**src/rtl/rect_analyzer.sv**
```systemverilog
// rect_analyzer: slices a rectangular sample stream with hysteresis and
// measures period, high time, duty cycle and amplitude in clk cycles / percent.
module rect_analyzer #(
   parameter int          CNT_W   = 27,
   parameter logic [15:0] THR_HI  = 16'd328,
   parameter logic [15:0] THR_LO  = 16'd164,
   parameter int unsigned TIMEOUT = 2**27-1
) (
   input  logic             clk,
   input  logic             rst_n,
   input  logic             en,
   input  logic [15:0]      sample_in,
   output logic [CNT_W-1:0] period_cycles,
   output logic [CNT_W-1:0] high_cycles,
   output logic [7:0]       duty_pct,
   output logic [7:0]       amplitude_pct,
   output logic             meas_valid,
   output logic             locked,
   output logic             no_signal,
   output logic             overrun
);

   localparam int DW   = CNT_W + 7;
   localparam int IT_W = $clog2(DW + 1);
   localparam logic [IT_W-1:0]  IT_END  = IT_W'(DW);
   localparam logic [IT_W-1:0]  IT_AMP  = IT_W'(16);
   localparam logic [CNT_W-1:0] TO_LIM  = CNT_W'(TIMEOUT);
   localparam logic [CNT_W-1:0] CNT_MAX = '1;
   localparam logic [9:0]       AMP_DIV = 10'd655;

   typedef enum logic [1:0] {IDLE, SYNC, MEAS} state_t;
   state_t state;

   logic             lvl, lvl_nxt, rise;
   logic [CNT_W-1:0] period_cnt, high_cnt;
   logic [15:0]      peak;

   logic             busy, done;
   logic [IT_W-1:0]  it;
   logic [CNT_W-1:0] d_div, d_rem, r_high;
   logic [DW-1:0]    d_q, dvd;
   logic [9:0]       a_rem;
   logic [15:0]      a_q;

   logic [CNT_W:0]   d_sh;
   logic [CNT_W-1:0] d_sub;
   logic             d_ge;
   logic [10:0]      a_sh;
   logic [9:0]       a_sub;
   logic             a_ge;
   logic [7:0]       duty_res, amp_res;

   always_comb begin
      lvl_nxt = lvl;
      if (sample_in >= THR_HI)
         lvl_nxt = 1'b1;
      else if (sample_in <= THR_LO)
         lvl_nxt = 1'b0;
   end

   assign rise = !lvl && (sample_in >= THR_HI);
   assign done = busy && (it == IT_END);

   // rounded duty: (high*100 + period/2) / period
   assign dvd = DW'(high_cnt) * DW'(100) + DW'(period_cnt >> 1);

   assign d_sh  = {d_rem, d_q[DW-1]};
   assign d_ge  = d_sh >= {1'b0, d_div};
   assign d_sub = d_sh[CNT_W-1:0] - d_div;
   assign a_sh  = {a_rem, a_q[15]};
   assign a_ge  = a_sh >= {1'b0, AMP_DIV};
   assign a_sub = a_sh[9:0] - AMP_DIV;

   assign duty_res = (d_q > DW'(100)) ? 8'd100 : d_q[7:0];
   assign amp_res  = (a_q > 16'd100) ? 8'd100 : a_q[7:0];

   always_ff @(posedge clk or negedge rst_n) begin
      if (!rst_n) begin
         state         <= IDLE;
         lvl           <= 1'b0;
         period_cnt    <= '0;
         high_cnt      <= '0;
         peak          <= '0;
         busy          <= 1'b0;
         it            <= '0;
         d_div         <= '0;
         d_rem         <= '0;
         d_q           <= '0;
         r_high        <= '0;
         a_rem         <= '0;
         a_q           <= '0;
         period_cycles <= '0;
         high_cycles   <= '0;
         duty_pct      <= '0;
         amplitude_pct <= '0;
         meas_valid    <= 1'b0;
         locked        <= 1'b0;
         no_signal     <= 1'b0;
         overrun       <= 1'b0;
      end else begin
         lvl        <= lvl_nxt;
         meas_valid <= 1'b0;
         if (busy && en) begin
            if (!done) begin
               it    <= it + 1'b1;
               d_rem <= d_ge ? d_sub : d_sh[CNT_W-1:0];
               d_q   <= {d_q[DW-2:0], d_ge};
               if (it < IT_AMP) begin
                  a_rem <= a_ge ? a_sub : a_sh[9:0];
                  a_q   <= {a_q[14:0], a_ge};
               end
            end else begin
               busy          <= 1'b0;
               period_cycles <= d_div;
               high_cycles   <= r_high;
               duty_pct      <= duty_res;
               amplitude_pct <= amp_res;
               meas_valid    <= 1'b1;
               locked        <= 1'b1;
               no_signal     <= 1'b0;
            end
         end
         if (!en) begin
            state      <= IDLE;
            busy       <= 1'b0;
            period_cnt <= '0;
            high_cnt   <= '0;
            peak       <= '0;
            overrun    <= 1'b0;
            locked     <= 1'b0;
         end else begin
            unique case (state)
               IDLE: state <= SYNC;
               SYNC: begin
                  if (rise) begin
                     period_cnt <= CNT_W'(1);
                     high_cnt   <= CNT_W'(1);
                     peak       <= sample_in;
                     state      <= MEAS;
                  end
               end
               MEAS: begin
                  if (rise) begin
                     // a result still in flight keeps the divider
                     if (!busy || done) begin
                        busy   <= 1'b1;
                        it     <= '0;
                        d_div  <= period_cnt;
                        d_rem  <= '0;
                        d_q    <= dvd;
                        r_high <= high_cnt;
                        a_rem  <= '0;
                        a_q    <= peak;
                     end else begin
                        overrun <= 1'b1;
                     end
                     period_cnt <= CNT_W'(1);
                     high_cnt   <= CNT_W'(1);
                     peak       <= sample_in;
                  end else if (period_cnt >= TO_LIM ||
                               period_cnt == CNT_MAX) begin
                     no_signal <= 1'b1;
                     locked    <= 1'b0;
                     state     <= SYNC;
                  end else begin
                     period_cnt <= period_cnt + 1'b1;
                     if (lvl_nxt)
                        high_cnt <= high_cnt + 1'b1;
                     if (sample_in > peak)
                        peak <= sample_in;
                  end
               end
               default: state <= IDLE;
            endcase
         end
      end
   end

endmodule
```
**config.mk**
```make
export PLATFORM = asap7
export DESIGN_NAME = rect_analyzer
export DESIGN_NICKNAME = d
export VERILOG_FILES = /design/src/rtl/rect_analyzer.sv
export SDC_FILE = /design/constraint.sdc
export NUM_CORES = 1
export LEC_CHECK = 0
export ABC_AREA = 1
export BUFFER_PORTS_ARGS = -buffer_cell BUFx2_ASAP7_75t_R
export CAP_MARGIN = 10
export CORE_AREA = 2 2 29.7 29.9
export CORNER = BC
export CTS_CLUSTER_SIZE = 40
export DETAILED_ROUTE_END_ITERATION = 10
export DIE_AREA = 0 0 31.7 31.9
export PLACE_DENSITY_LB_ADDON = 0.12
export SETUP_SLACK_MARGIN = 2.0
export SLEW_MARGIN = 15
export SYNTH_ARGS = -nofsm -noshare
export SYNTH_HDL_FRONTEND = slang
export SYNTH_SLANG_ARGS = --single-unit
```
**constraint.sdc**
```tcl
# times in ps, capacitances in fF
create_clock -name clk -period 940 [get_ports clk]
set_input_delay 47 -clock clk [delete_from_list [all_inputs] [get_ports clk]]
set_output_delay 47 -clock clk [all_outputs]
set_load 2 [all_outputs]
```
# Word-level counts from Yosys, hierarchy flattened
# Index checks and enable logic that the tools add are counted.
# op_classes
reduce_logical	15
mul	1
add_sub_neg	6
n_mux	83
order_cmp	9
n_eq_ne	14
# ops
operator	count
two-way mux 27 bit	15
two-way mux 34 bit	6
two-way mux 16 bit	12
case mux 27 bit (2 select lines)	2
two-way mux 10 bit	8
adder 27 x 1 -> 27 bit, second input constant	2
two-way mux 6 bit	6
adder 34 x 26 -> 34 bit	1
> comparator 34 x 7 -> 1 bit, second input constant	1
multiplier 27 x 5 -> 32 bit, second input constant	1
case mux 16 bit (2 select lines)	1
greater-or-equal comparator 28 x 27 -> 1 bit	1
== test 27 bit, second input constant	1
greater-or-equal comparator 27 bit, second input constant	1
subtractor 27 bit	1
two-way mux 1 bit	26
greater-or-equal comparator 16 x 9 -> 1 bit, second input constant	1
> comparator 16 bit	1
> comparator 16 x 7 -> 1 bit, second input constant	1
less-or-equal comparator 16 x 8 -> 1 bit, second input constant	1
two-way mux 8 bit	2
inequality test 4 bit, second input constant	3
AND reduction 4 bit	3
greater-or-equal comparator 11 x 10 -> 1 bit, second input constant	1
18 further kinds	30
# totals
wordCells	149
register_bits	295
out_inout_bits	74

# Longest topological paths before layout
# Gate-level depths: netlist of the first run.
# logic_depth
word_depth	9
depth_mapped	28
ltp_nobuf	27

# Least setup slack after synthesis of the first run
# OpenSTA, ideal clock, no wires.
# synth_path
kind	register to register
start	reg high_cnt[0]
end	reg d_q[31]
path_slack_ps	446.8
setup_ps	15.3
period_less_slack_ps	493.2
t_arrival_ps	477.9
path_stages_with_launch	22
path_cell_list	DFFASRHQNx1 > BUFx2 > XOR2x2 > XOR2x2 > NAND2x1 > FAx1 > FAx1 > INVx1 > OAI21x1 > OAI21x1 > AOI21x1 > OAI21x1 > XOR2x2 > XOR2x2 > INVx2 > NAND2x2 > NOR2x1 > AOI21x1 > NOR2x2 > OAI21x1 > XNOR2x2 > OAI21x1
# synth_via
elab_chain_cells	6
# synth_lines
element	line_no	source
start, declared	35	logic [CNT_W-1:0] period_cnt, high_cnt;
start signal, assigned	168	high_cnt <= high_cnt + 1'b1;
multiplier 27 x 5 -> 32 bit	65	assign dvd = DW'(high_cnt) * DW'(100) + DW'(period_cnt >> 1);
adder 34 x 26 -> 34 bit	65	
two-way mux 34 bit	145	if (!busy || done) begin
two-way mux 34 bit	143	if (rise) begin
two-way mux 34 bit	132	unique case (state)
two-way mux 34 bit	123	if (!en) begin
end signal, assigned	107	d_q <= {d_q[DW-2:0], d_ge};
end signal, assigned	150	d_q <= dvd;
end, declared	41	logic [DW-1:0] d_q, dvd;
# No other way between the ends.
# A chain may end at the register's enable or synchronous reset.

# Final worst setup path of the first run
# layout_path
start	reg period_cnt[0]
end	reg high_cnt[13]
# layout_via
elab_chain_cells	4
elab_cells_between_ends	5
# layout_lines
element	line_no	source
start, declared	35	
start signal, assigned	166	period_cnt <= period_cnt + 1'b1;
greater-or-equal comparator 27 bit / == test 27 bit (equally long branches)	160, 161	
logical OR 1 bit (*)	160	end else if (period_cnt >= TO_LIM ||
inequality test 4 bit (no source line) (*)	n/a	
AND reduction 4 bit (no source line) (*)	n/a	
# Every way passes the cells marked *; elsewhere a longest branch is shown, timed or not.

==> summary.md, run 1 <==
| Metric | Value |
|---|---|
| Status | `complete, no violations` |
| R2R Path Start | `period_cnt[0]$_DFFE_PN0P_` |
| Critical path data required time | `994 ps` |
| Async set-reset flop share out of synthesis | `100%` |
| DPL Wire Length | `5740 um` |
| Mapped Cells | `2734` |
| Vias in the first global route | `22000` |
| All-Layer GR Usage | `8.79%` |
| Slew margin rel. | `22.3%` |
| CP Capture Type | `register` |
| Antenna violation net count after detailed routing | `0` |
| Finish-stage setup viols | `0` |
| Crit Path Max Fanout | `23` |
| H-Tree Level Count | `1` |
| # resized after CTS | `0` |
| Avg Cell Area, Syn | `0.125 sq um` |
| Commonest non-fill, non-tap cell in the layout | `INVx1` |
| Initial DRC count | `459` |
| Die Wd | `31.7 um` |
| DR pass1 iterations | `4` |
| Setup Buffers After CTS | `0` |
| Share of layout cells above drive strength 1 | `17.9%` |
| Remaining DRCs | `0` |
| Placed cell area | `359 sq um` |
| Share of the synthesized area in the top cell type | `32.6%` |
| Number of max-cap violations | `0` |
| CTS Sinks | `293` |
| Die area | `1010 sq um` |
| Sequential cell area fraction in the yosys report | `32.6%` |
| Dominant cells by area after synthesis | `DFFASRHQNx1, NOR2x1, AO21x1` |
| Fin. max-slew vios | `0` |
| Final nets | `3074` |
| Synth Cell Area | `341 sq um` |
| M3 WL post-DR | `3770 um` |
| Largest net degree at the start of global routing | `93` |
| Worst VDD drop | `1610 uV` |
| Top FF cell, synth | `DFFASRHQNx1` |
| Area Overhead vs Synth | `7.89%` |
| Cts bufs inserted | `18` |
| RSZ-0062 raised after global routing | `false` |
| Final RePlAce weighted congestion | `0.565` |
| Vias per cell | `7.28` |
| Core ar. | `761 sq um` |
| Worst hold slack | `5.54 ps` |
| Critical path arrival | `646 ps` |
| Final period util | `63.0%` |
| First-pass GRT wire length | `11700 um` |
| Via Count | `24100` |
| Min Tclk post-route | `592 ps` |
| Worst-path clk slew | `12 ps` |
| Largest buffer count on any clock path | `3` |
| GRT overflow | `0` |
| Routed M2 length | `3110 um` |
| Power Density | `2840 nW/um^2` |
| Lkg Pwr | `208 nW` |
| Starting Density | `44.7%` |
| Insertion delay to the later sink of the worst-skew pair | `71 ps` |
| Type of origin of the critical path | `register` |
| Hold WC Path Type | `input pin to async pin` |
| CP startpoint | `period_cnt[0]$_DFFE_PN0P_` |
| Die H | `31.9 um` |
| Root Driver | `BUFx8` |
| Antenna cell count | `0` |
| Hold-fix buffers, CTS | `12` |
| Post-synth top area cell | `DFFASRHQNx1` |
| Yosys warning count | `1` |
| Placed insts | `3270` |
| Crit Path Class | `register to register` |
| Final std cells w/o fill | `3314` |
| Design Area, Final | `368 sq um` |
| Hold Fails Final Rpt | `0` |
| Worst-margin pin slew | `249 ps` |
| Max Fclk | `1690 MHz` |
| TNS Setup | `0 ps` |
| Synthesized flop and latch total | `293` |
| M4 routed WL | `501 um` |
| Count of cell types in the netlist | `54` |
| IO Pins | `93` |
| Most frequent cells in the layout | `INVx1, NOR2x1, DFFASRHQNx1, TIEHIx1, AO21x1` |
| Buffers on Ports | `90` |
| Row count | `102` |
| Final WL | `7520 um` |
| Wire per inst | `2.27 um` |
| Clock tree from TritonCTS | `built` |
| Skew final | `9.46 ps` |
-- layer usage --
metal	vias up	GRT usage, %	share of wire [%]
M4	105	1.14	6.7
M6	0	0	0
M1	9208	-	-
M2	13700	21.8	41
M7	-	0	0
M3	1082	18.6	50
M5	0	0.935	1.8
-- layout make-up --
class,instances,area (sq um)
Fill cell,4057,394
Multi-Input combinational cell,1874,199
Sequential cell,293,111
Inverter,449,20.9
Tie cell,295,12.9
Timing Repair Buffer,116,9.23
Tap cell,256,7.46
Clock buffer,27,6.93
Clock inverter,4,0.350
-- cell families after synthesis --
logic type                 after synthesis  synth area share [%]
xor gates and xnor gates               139                  6.58
buffers and inverters                  565                  9.06
adders and majority gates               21                 0.980
and+or+nand+nor                        924                  25.8
DFF                                    293                  32.6
other                                    2                0.0257
AOI/OAI and AO/OA                      790                  24.9
-- path summary, 6_finish.rpt --
check,to,depth (start not counted),slack [ps]
setup reg to reg,high_cnt[13]$_DFFE_PN0P_,19,348
max in group asynchronous,peak[3]$_DFFE_PN0P_,5,776
hold / removal,d_div[23]$_DFFE_PN0P_,3,6
setup / recovery,high_cnt[13]$_DFFE_PN0P_,19,348
hold reg to reg,amplitude_pct[2]$_DFFE_PN0P_,1,41
min in group clk,peak[2]$_DFFE_PN0P_,3,9
-- per-stage QoR --
stage | utilization [%] | total power [mW] | setup WS, ps
4_1_cts | 48.2 | 1.05 | 361
3_3_place_gp | 47.1 | 0.662 | 365
5_1_grt | 48.3 | 1.08 | 333
3_5_place_dp | 47.2 | 0.667 | 360
6_report | 48.3 | 1.04 | 348
2_1_floorplan | - | 0.630 | 447
-- worst max-delay path, stage by stage (launching register included) --
cell and delay, ps:
DFFASRHQNx1 56, NOR2x1 19, AND2x2 20, NAND2x1 12, NOR2x1 16, NAND2x1 14
NOR2x1 14, AND3x1 26, NAND2x1 18, INVx2 12, AND3x1 24, AND5x1 36
AND3x1 26, NAND2x1 11, NOR2x1 15, AO21x1 71, NOR2x2 70, INVx2 56
OA21x2 25, AND2x2 14
-- sequential cells by signal (all words and copies together) (netlist names), 27 cells and up --
name           count
high_cnt          27
high_cycles       27
d_q               34
r_high            27
period_cycles     27
period_cnt        27
d_div             27
d_rem             27
-- synthesized netlist by cell type, drive strengths merged (70+ instances only) --
cell	number
AOI21	149
NOR2	342
OAI21	156
AND2	88
AND3	134
XOR2	101
AO21	289
BUF	116
INV	448
OA21	70
DFFASRHQN	293
NAND2	259
-- power breakdown --
group          leakage, nW  internal [mW]  total, mW  switching (mW)
sequential            31.4          0.343      0.382          0.0386
combinational          170          0.125      0.281           0.155
clock                 7.06          0.207      0.381           0.174
Power figures use the tool's default switching activity.
==> run 2, diff against run 1 <==
- clock period: 940 -> 511 ps (I/O delays scaled with it)
==> summary.md, run 2 (same netlist as run 1, synthesis figures left out) <==
| Metric | Value |
|---|---|
| Status | `complete, no violations` |
| Initial DRC count | `435 (-5.2%)` |
| IO Pins | `93 (unchanged)` |
| Finish-stage setup viols | `0 (unchanged)` |
| Fin. max-slew vios | `0 (unchanged)` |
| Area Overhead vs Synth | `9.84%` |
| Final period util | `95.9% (+33 points)` |
| DPL Wire Length | `5930 um (+3.3%)` |
| Critical path data required time | `565 ps (-430 ps)` |
| Max reg flops | `34 (unchanged)` |
| Vias per cell | `7.18 (-1.4%)` |
| Final RePlAce weighted congestion | `0.572 (+1.3%)` |
| Die area | `1010 sq um (unchanged)` |
| Worst-path clk slew | `15 ps (+2 ps)` |
| Lkg Pwr | `216 nW (+3.7%)` |
| Max Fclk | `2040 MHz (+21%)` |
| Buffers on Ports | `90 (unchanged)` |
| Number of max-cap violations | `0 (unchanged)` |
| Worst setup margin | `21.1 ps (-327 ps)` |
| Critical path arrival | `543 ps (-103 ps)` |
| Via Count | `24300 (+0.86%)` |
| Reg with most FFs | `d_q` |
| Insertion delay to the later sink of the worst-skew pair | `73 ps (about the same)` |
| Final nets | `3148 (+2.4%)` |
| Share of layout cells above drive strength 1 | `19.9% (+2.0 points)` |
| Row count | `102 (unchanged)` |
| Type of origin of the critical path | `register` |
| H-Tree Level Count | `1 (unchanged)` |
| Hold Fails Final Rpt | `0 (unchanged)` |
| Remaining DRCs | `0 (unchanged)` |
| GRT overflow | `0 (unchanged)` |
| Clock tree from TritonCTS | `built` |
| Commonest non-fill, non-tap cell in the layout | `INVx1` |
| DR pass1 iterations | `4 (unchanged)` |
| Root Driver | `BUFx8` |
| Antenna violation net count after detailed routing | `0 (unchanged)` |
| Pre-CTS WS | `23.1 ps (-337 ps)` |
| First-pass GRT wire length | `12000 um (+2.5%)` |
| Cts bufs inserted | `19 (+1)` |
| Worst-margin pin slew | `211 ps (-37.5 ps)` |
| Die H | `31.9 um (unchanged)` |
| Wire per inst | `2.27 um (-0.11%)` |
| Min Tclk post-route | `490 ps (-102 ps)` |
| TNS Setup | `0 ps (unchanged)` |
| Hold WC Path Type | `input pin to async pin` |
| Die Wd | `31.7 um (unchanged)` |
| RSZ-0062 raised after global routing | `false` |
| Final WL | `7680 um (+2.2%)` |
| Starting Density | `44.7% (unchanged)` |
| CP Capture Type | `register` |
| CTS Sinks | `293 (unchanged)` |
| R2R Setup Slk | `21 ps (-327 ps)` |
| Largest net degree at the start of global routing | `78 (-16%)` |
| All-Layer GR Usage | `9.02% (+0.23 points)` |
| Core ar. | `761 sq um (unchanged)` |
| Crit Path Class | `register to register` |
| Vias in the first global route | `22300 (+1.5%)` |
| Power Density | `5280 nW/um^2 (+86%)` |
| Skew final | `8.99 ps (-0.472 ps)` |
| Crit Path Max Fanout | `7 (-70%)` |
| Most frequent cells in the layout | `INVx1, NOR2x1, DFFASRHQNx1, TIEHIx1, AO21x1` |
| Antenna cell count | `0 (unchanged)` |
| Largest buffer count on any clock path | `3 (unchanged)` |
| Worst VDD drop | `3770 uV (+130%)` |
| Slew margin rel. | `34.0% (+12 points)` |
[run 2: per-layer routing]
| metal | GRT usage [%] | routed length, um | share of wire [%] |
|---|---|---|---|
| M3 | 18.8 | 3830 | 50 |
| M2 | 22.1 | 3150 | 41 |
| M5 | 1.33 | 189 | 2.5 |
| M6 | 0 | 0 | 0 |
| M7 | 0 | 0 | 0 |
| M4 | 1.39 | 513 | 6.7 |
[run 2: per-stage QoR]
step / utilization [%] / instance area (sq um) / std cells / power [mW] / hold WS [ps]
after floorplan: - / 354 / 3027 / 1.16 / 8.65
after global placement: 47.7 / 363 / 3314 / 1.24 / 39.3
after detailed placement: 47.7 / 363 / 3314 / 1.24 / 38.9
after CTS: 49.1 / 374 / 3387 / 1.98 / 0.564
after global routing: 49.1 / 374 / 3390 / 2.04 / 2.07
final: 49.1 / 374 / 3390 / 1.97 / 2.84
[run 2: final cells by class]
type | count | area [sq um]
Clock buffer | 27 | 7.03
Clock inverter | 7 | 0.948
Fill cell | 4085 | 387
Inverter | 449 | 20.9
Multi-Input combinational cell | 1874 | 199
Sequential cell | 293 | 111
Tap cell | 256 | 7.46
Tie cell | 295 | 12.9
Timing Repair Buffer | 189 | 15.2
[run 2: critical path, cell delays in order, from the launching register on]
cell and delay, ps:
DFFASRHQNx1 44, BUFx3 22, CKINVDCx12 9, NAND2x1 9, XOR2x2 27, XOR2x2 22
FAx1 28, FAx1 79, FAx1 51, AOI21x1 17, AOI21x1 15, OAI21x1 11
AOI21x1 16, AOI21x1 19, OAI21x1 19, AOI21x1 17, NOR2x2 12, OR2x6 19
NAND2x2 8, NAND2x1 8, AO21x2 15
[run 2: what timing repair did]
action	4_1_cts	5_1_grt
setup buffers	0	3
endpoints found under the setup margin	0	3
endpoints found under the hold margin	101	0
hold buffers	39	0
[run 2: power breakdown]
part	internal (mW)	switching [mW]	total (mW)	leakage, nW
clock network	0.396	0.338	0.734	7.55
registers	0.631	0.0625	0.694	31.4
logic	0.244	0.303	0.547	177
[run 2: final timing paths]
check                                         from                             to  cells past startpoint
min in group clk                      sample_in[8]            peak[8]$_DFFE_PN0P_                      5
min                                          rst_n  period_cycles[22]$_DFFE_PN0P_                      5
max                        high_cnt[1]$_DFFE_PN0P_            d_q[33]$_DFFE_PN0P_                     20
max reg2reg                high_cnt[1]$_DFFE_PN0P_            d_q[33]$_DFFE_PN0P_                     20
max in group asynchronous                    rst_n           d_div[2]$_DFFE_PN0P_                      5
min reg2reg                duty_pct[2]$_DFFE_PN0P_        duty_pct[2]$_DFFE_PN0P_                      1
==> run 3, diff against run 2 <==
- BUFFER_PORTS_ARGS: -buffer_cell BUFx2_ASAP7_75t_R -> not set
- CORE_AREA: 2 2 29.7 29.9 -> 1 1 28.7 28.9
- DIE_AREA: 0 0 31.7 31.9 -> 0 0 29.7 29.9
- DONT_BUFFER_PORTS: not set -> 1
==> summary.md, run 3 (same netlist as run 1, synthesis figures left out) <==
| Metric | Value |
|---|---|
| Largest net degree at the start of global routing | `139 (+78%)` |
| First-pass GRT wire length | `11900 um (-0.53%)` |
| Starting Density | `44.3% (-0.43 points)` |
| Worst path cell trace | `NOR2x1, AND2x2, NAND2x1, NOR2x1, NAND2x1, NOR2x1, AND3x1, NAND2x1, INVx2, AND3x1, AND5x1, AND3x1, NAND2x1, NOR2x1, AO21x1, NOR2x1, BUFx6f, AO21x1, AOI21x1` |
| Power Density | `5280 nW/um^2 (+0.11%)` |
| IO Pins | `93 (unchanged)` |
| Die area | `888 sq um (-12%)` |
| Worst setup margin | `21.2 ps (+0.0760 ps)` |
| CP most frequent cell | `NOR2x1` |
| DPL Wire Length | `5760 um (-2.9%)` |
| Share of layout cells above drive strength 1 | `18.2% (-1.7 points)` |
| Reg with most FFs | `d_q` |
| Vias per cell | `7.30 (+1.7%)` |
| Largest buffer count on any clock path | `3 (unchanged)` |
| Worst hold slack | `3.67 ps (+0.826 ps)` |
| Number of max-cap violations | `0 (unchanged)` |
| Wire per inst | `2.31 um (+2.0%)` |
| Worst-margin pin slew | `235 ps (+23.9 ps)` |
| Critical path data required time | `564 ps (about the same)` |
| Pre-CTS WS | `18.8 ps (-4.26 ps)` |
| Antenna violation net count after detailed routing | `0 (unchanged)` |
| Via Count | `24300 (-0.18%)` |
| Core ar. | `769 sq um (+0.98%)` |
| Final nets | `3085 (-2.0%)` |
| Vias in the first global route | `22200 (-0.68%)` |
| Initial DRC count | `440 (+1.1%)` |
| Die Wd | `29.7 um (-6.3%)` |
| CTS Sinks | `293 (unchanged)` |
| CP Capture Type | `register` |
| Status | `complete, no violations` |
| Root Driver | `BUFx8` |
| TNS Setup | `0 ps (unchanged)` |
| Worst VDD drop | `3500 uV (-7.1%)` |
| Max Fclk | `2040 MHz (about the same)` |
| Skew final | `8.74 ps (-0.247 ps)` |
| CP max stage delay | `51 ps (-27 ps)` |
| Critical path arrival | `543 ps (about the same)` |
| Fin. max-slew vios | `0 (unchanged)` |
| Final WL | `7690 um (about the same)` |
| Final RePlAce weighted congestion | `0.574 (+0.33%)` |
| H-Tree Level Count | `1 (unchanged)` |
| Crit Path Max Fanout | `29 (+22)` |
| Most frequent cells in the layout | `INVx1, NOR2x1, DFFASRHQNx1, TIEHIx1, AO21x1` |
| Slew margin rel. | `26.5% (-7.5 points)` |
| Area Overhead vs Synth | `8.69%` |
| Overall power | `1.96 mW (-0.94%)` |
| All-Layer GR Usage | `10.3% (+1.3 points)` |
| Clock tree from TritonCTS | `built` |
| Crit Path Class | `register to register` |
| Worst-path clk slew | `14 ps (about the same)` |
| Die H | `29.9 um (-6.3%)` |
| Remaining DRCs | `0 (unchanged)` |
| RSZ-0062 raised after global routing | `false` |
| Antenna cell count | `0 (unchanged)` |
| Commonest non-fill, non-tap cell in the layout | `INVx1` |
| Lkg Pwr | `212 nW (-1.8%)` |
| Min Tclk post-route | `490 ps (-0.0760 ps)` |
| Cts bufs inserted | `18 (-1)` |
| Hold WC Path Type | `input pin to register` |
| Worst path slowest cell | `DFFASRHQNx1` |
| GRT overflow | `0 (unchanged)` |
| Row count | `103 (+0.98%)` |
| Finish-stage setup viols | `0 (unchanged)` |
| Final period util | `95.8% (about the same)` |
| Buffers on Ports | `0 (-100%)` |
| DR pass1 iterations | `6 (+2)` |
| Hold Fails Final Rpt | `0 (unchanged)` |
| Max reg flops | `34 (unchanged)` |
| Type of origin of the critical path | `register` |
| Insertion delay to the later sink of the worst-skew pair | `72 ps (about the same)` |
| Util after Layout | `48.2% (-0.99 points)` |
run 3: area by class of cell:
class / instances / area, sq um
Clock buffer: 24 / 6.40
Clock inverter: 6 / 0.787
Fill cell: 4070 / 399
Inverter: 449 / 20.9
Multi-Input combinational cell: 1874 / 199
Sequential cell: 293 / 111
Tap cell: 258 / 7.52
Tie cell: 295 / 12.9
Timing Repair Buffer: 127 / 12.0
run 3: power breakdown:
part | switching (mW) | internal, mW | total (mW)
combinational | 0.307 | 0.262 | 0.569
clock | 0.332 | 0.360 | 0.692
sequential | 0.0642 | 0.631 | 0.695
run 3: worst max-delay path, delay by kind of cell, from the launching register on:
kind            cells  cell delay, ps
compound gates      3              66
buf+inv             2              41
flops               1              51
simple gates       14             287
run 3: timing repair:
item,in CTS,in global routing
hold buffers,72,0
endpoints found under the hold margin,232,0
setup endpoints to repair,0,8
setup buffers,0,5
run 3: per-layer routing:
metal / up-vias / wire, um / global-route usage (%)
M4: 110 / 504 / 1.26
M3: 1064 / 3880 / 22.0
M6: 0 / 0 / 0
M7: - / 0 / 0
M2: 13900 / 3150 / 25.4
M1: 9234 / - / -
M5: 0 / 154 / 1.25
run 3: final timing paths:
path                                                start                  endpoint  depth (start not counted)  slack (ps)
max in group asynchronous                           rst_n   high_cnt[9]$_DFFE_PN0P_                          7         321
worst min-delay path                                   en       d_q[15]$_DFFE_PN0P_                          3           4
worst max register to register  period_cnt[1]$_DFFE_PN0P_  high_cnt[21]$_DFFE_PN0P_                         19          21
worst min register to register    duty_pct[2]$_DFFE_PN0P_   duty_pct[2]$_DFFE_PN0P_                          1          40
worst max-delay path            period_cnt[1]$_DFFE_PN0P_  high_cnt[21]$_DFFE_PN0P_                         19          21
min in group asynchronous                           rst_n       d_rem[22]$_DFF_PN0_                          5           8
run 3: per-stage QoR:
| step | std cells | instance area [sq um] |
|---|---|---|
| floorplan | 3027 | 354 |
| global placement | 3215 | 356 |
| detailed placement | 3216 | 356 |
| CTS | 3318 | 369 |
| global route | 3326 | 370 |
| finish | 3326 | 370 |
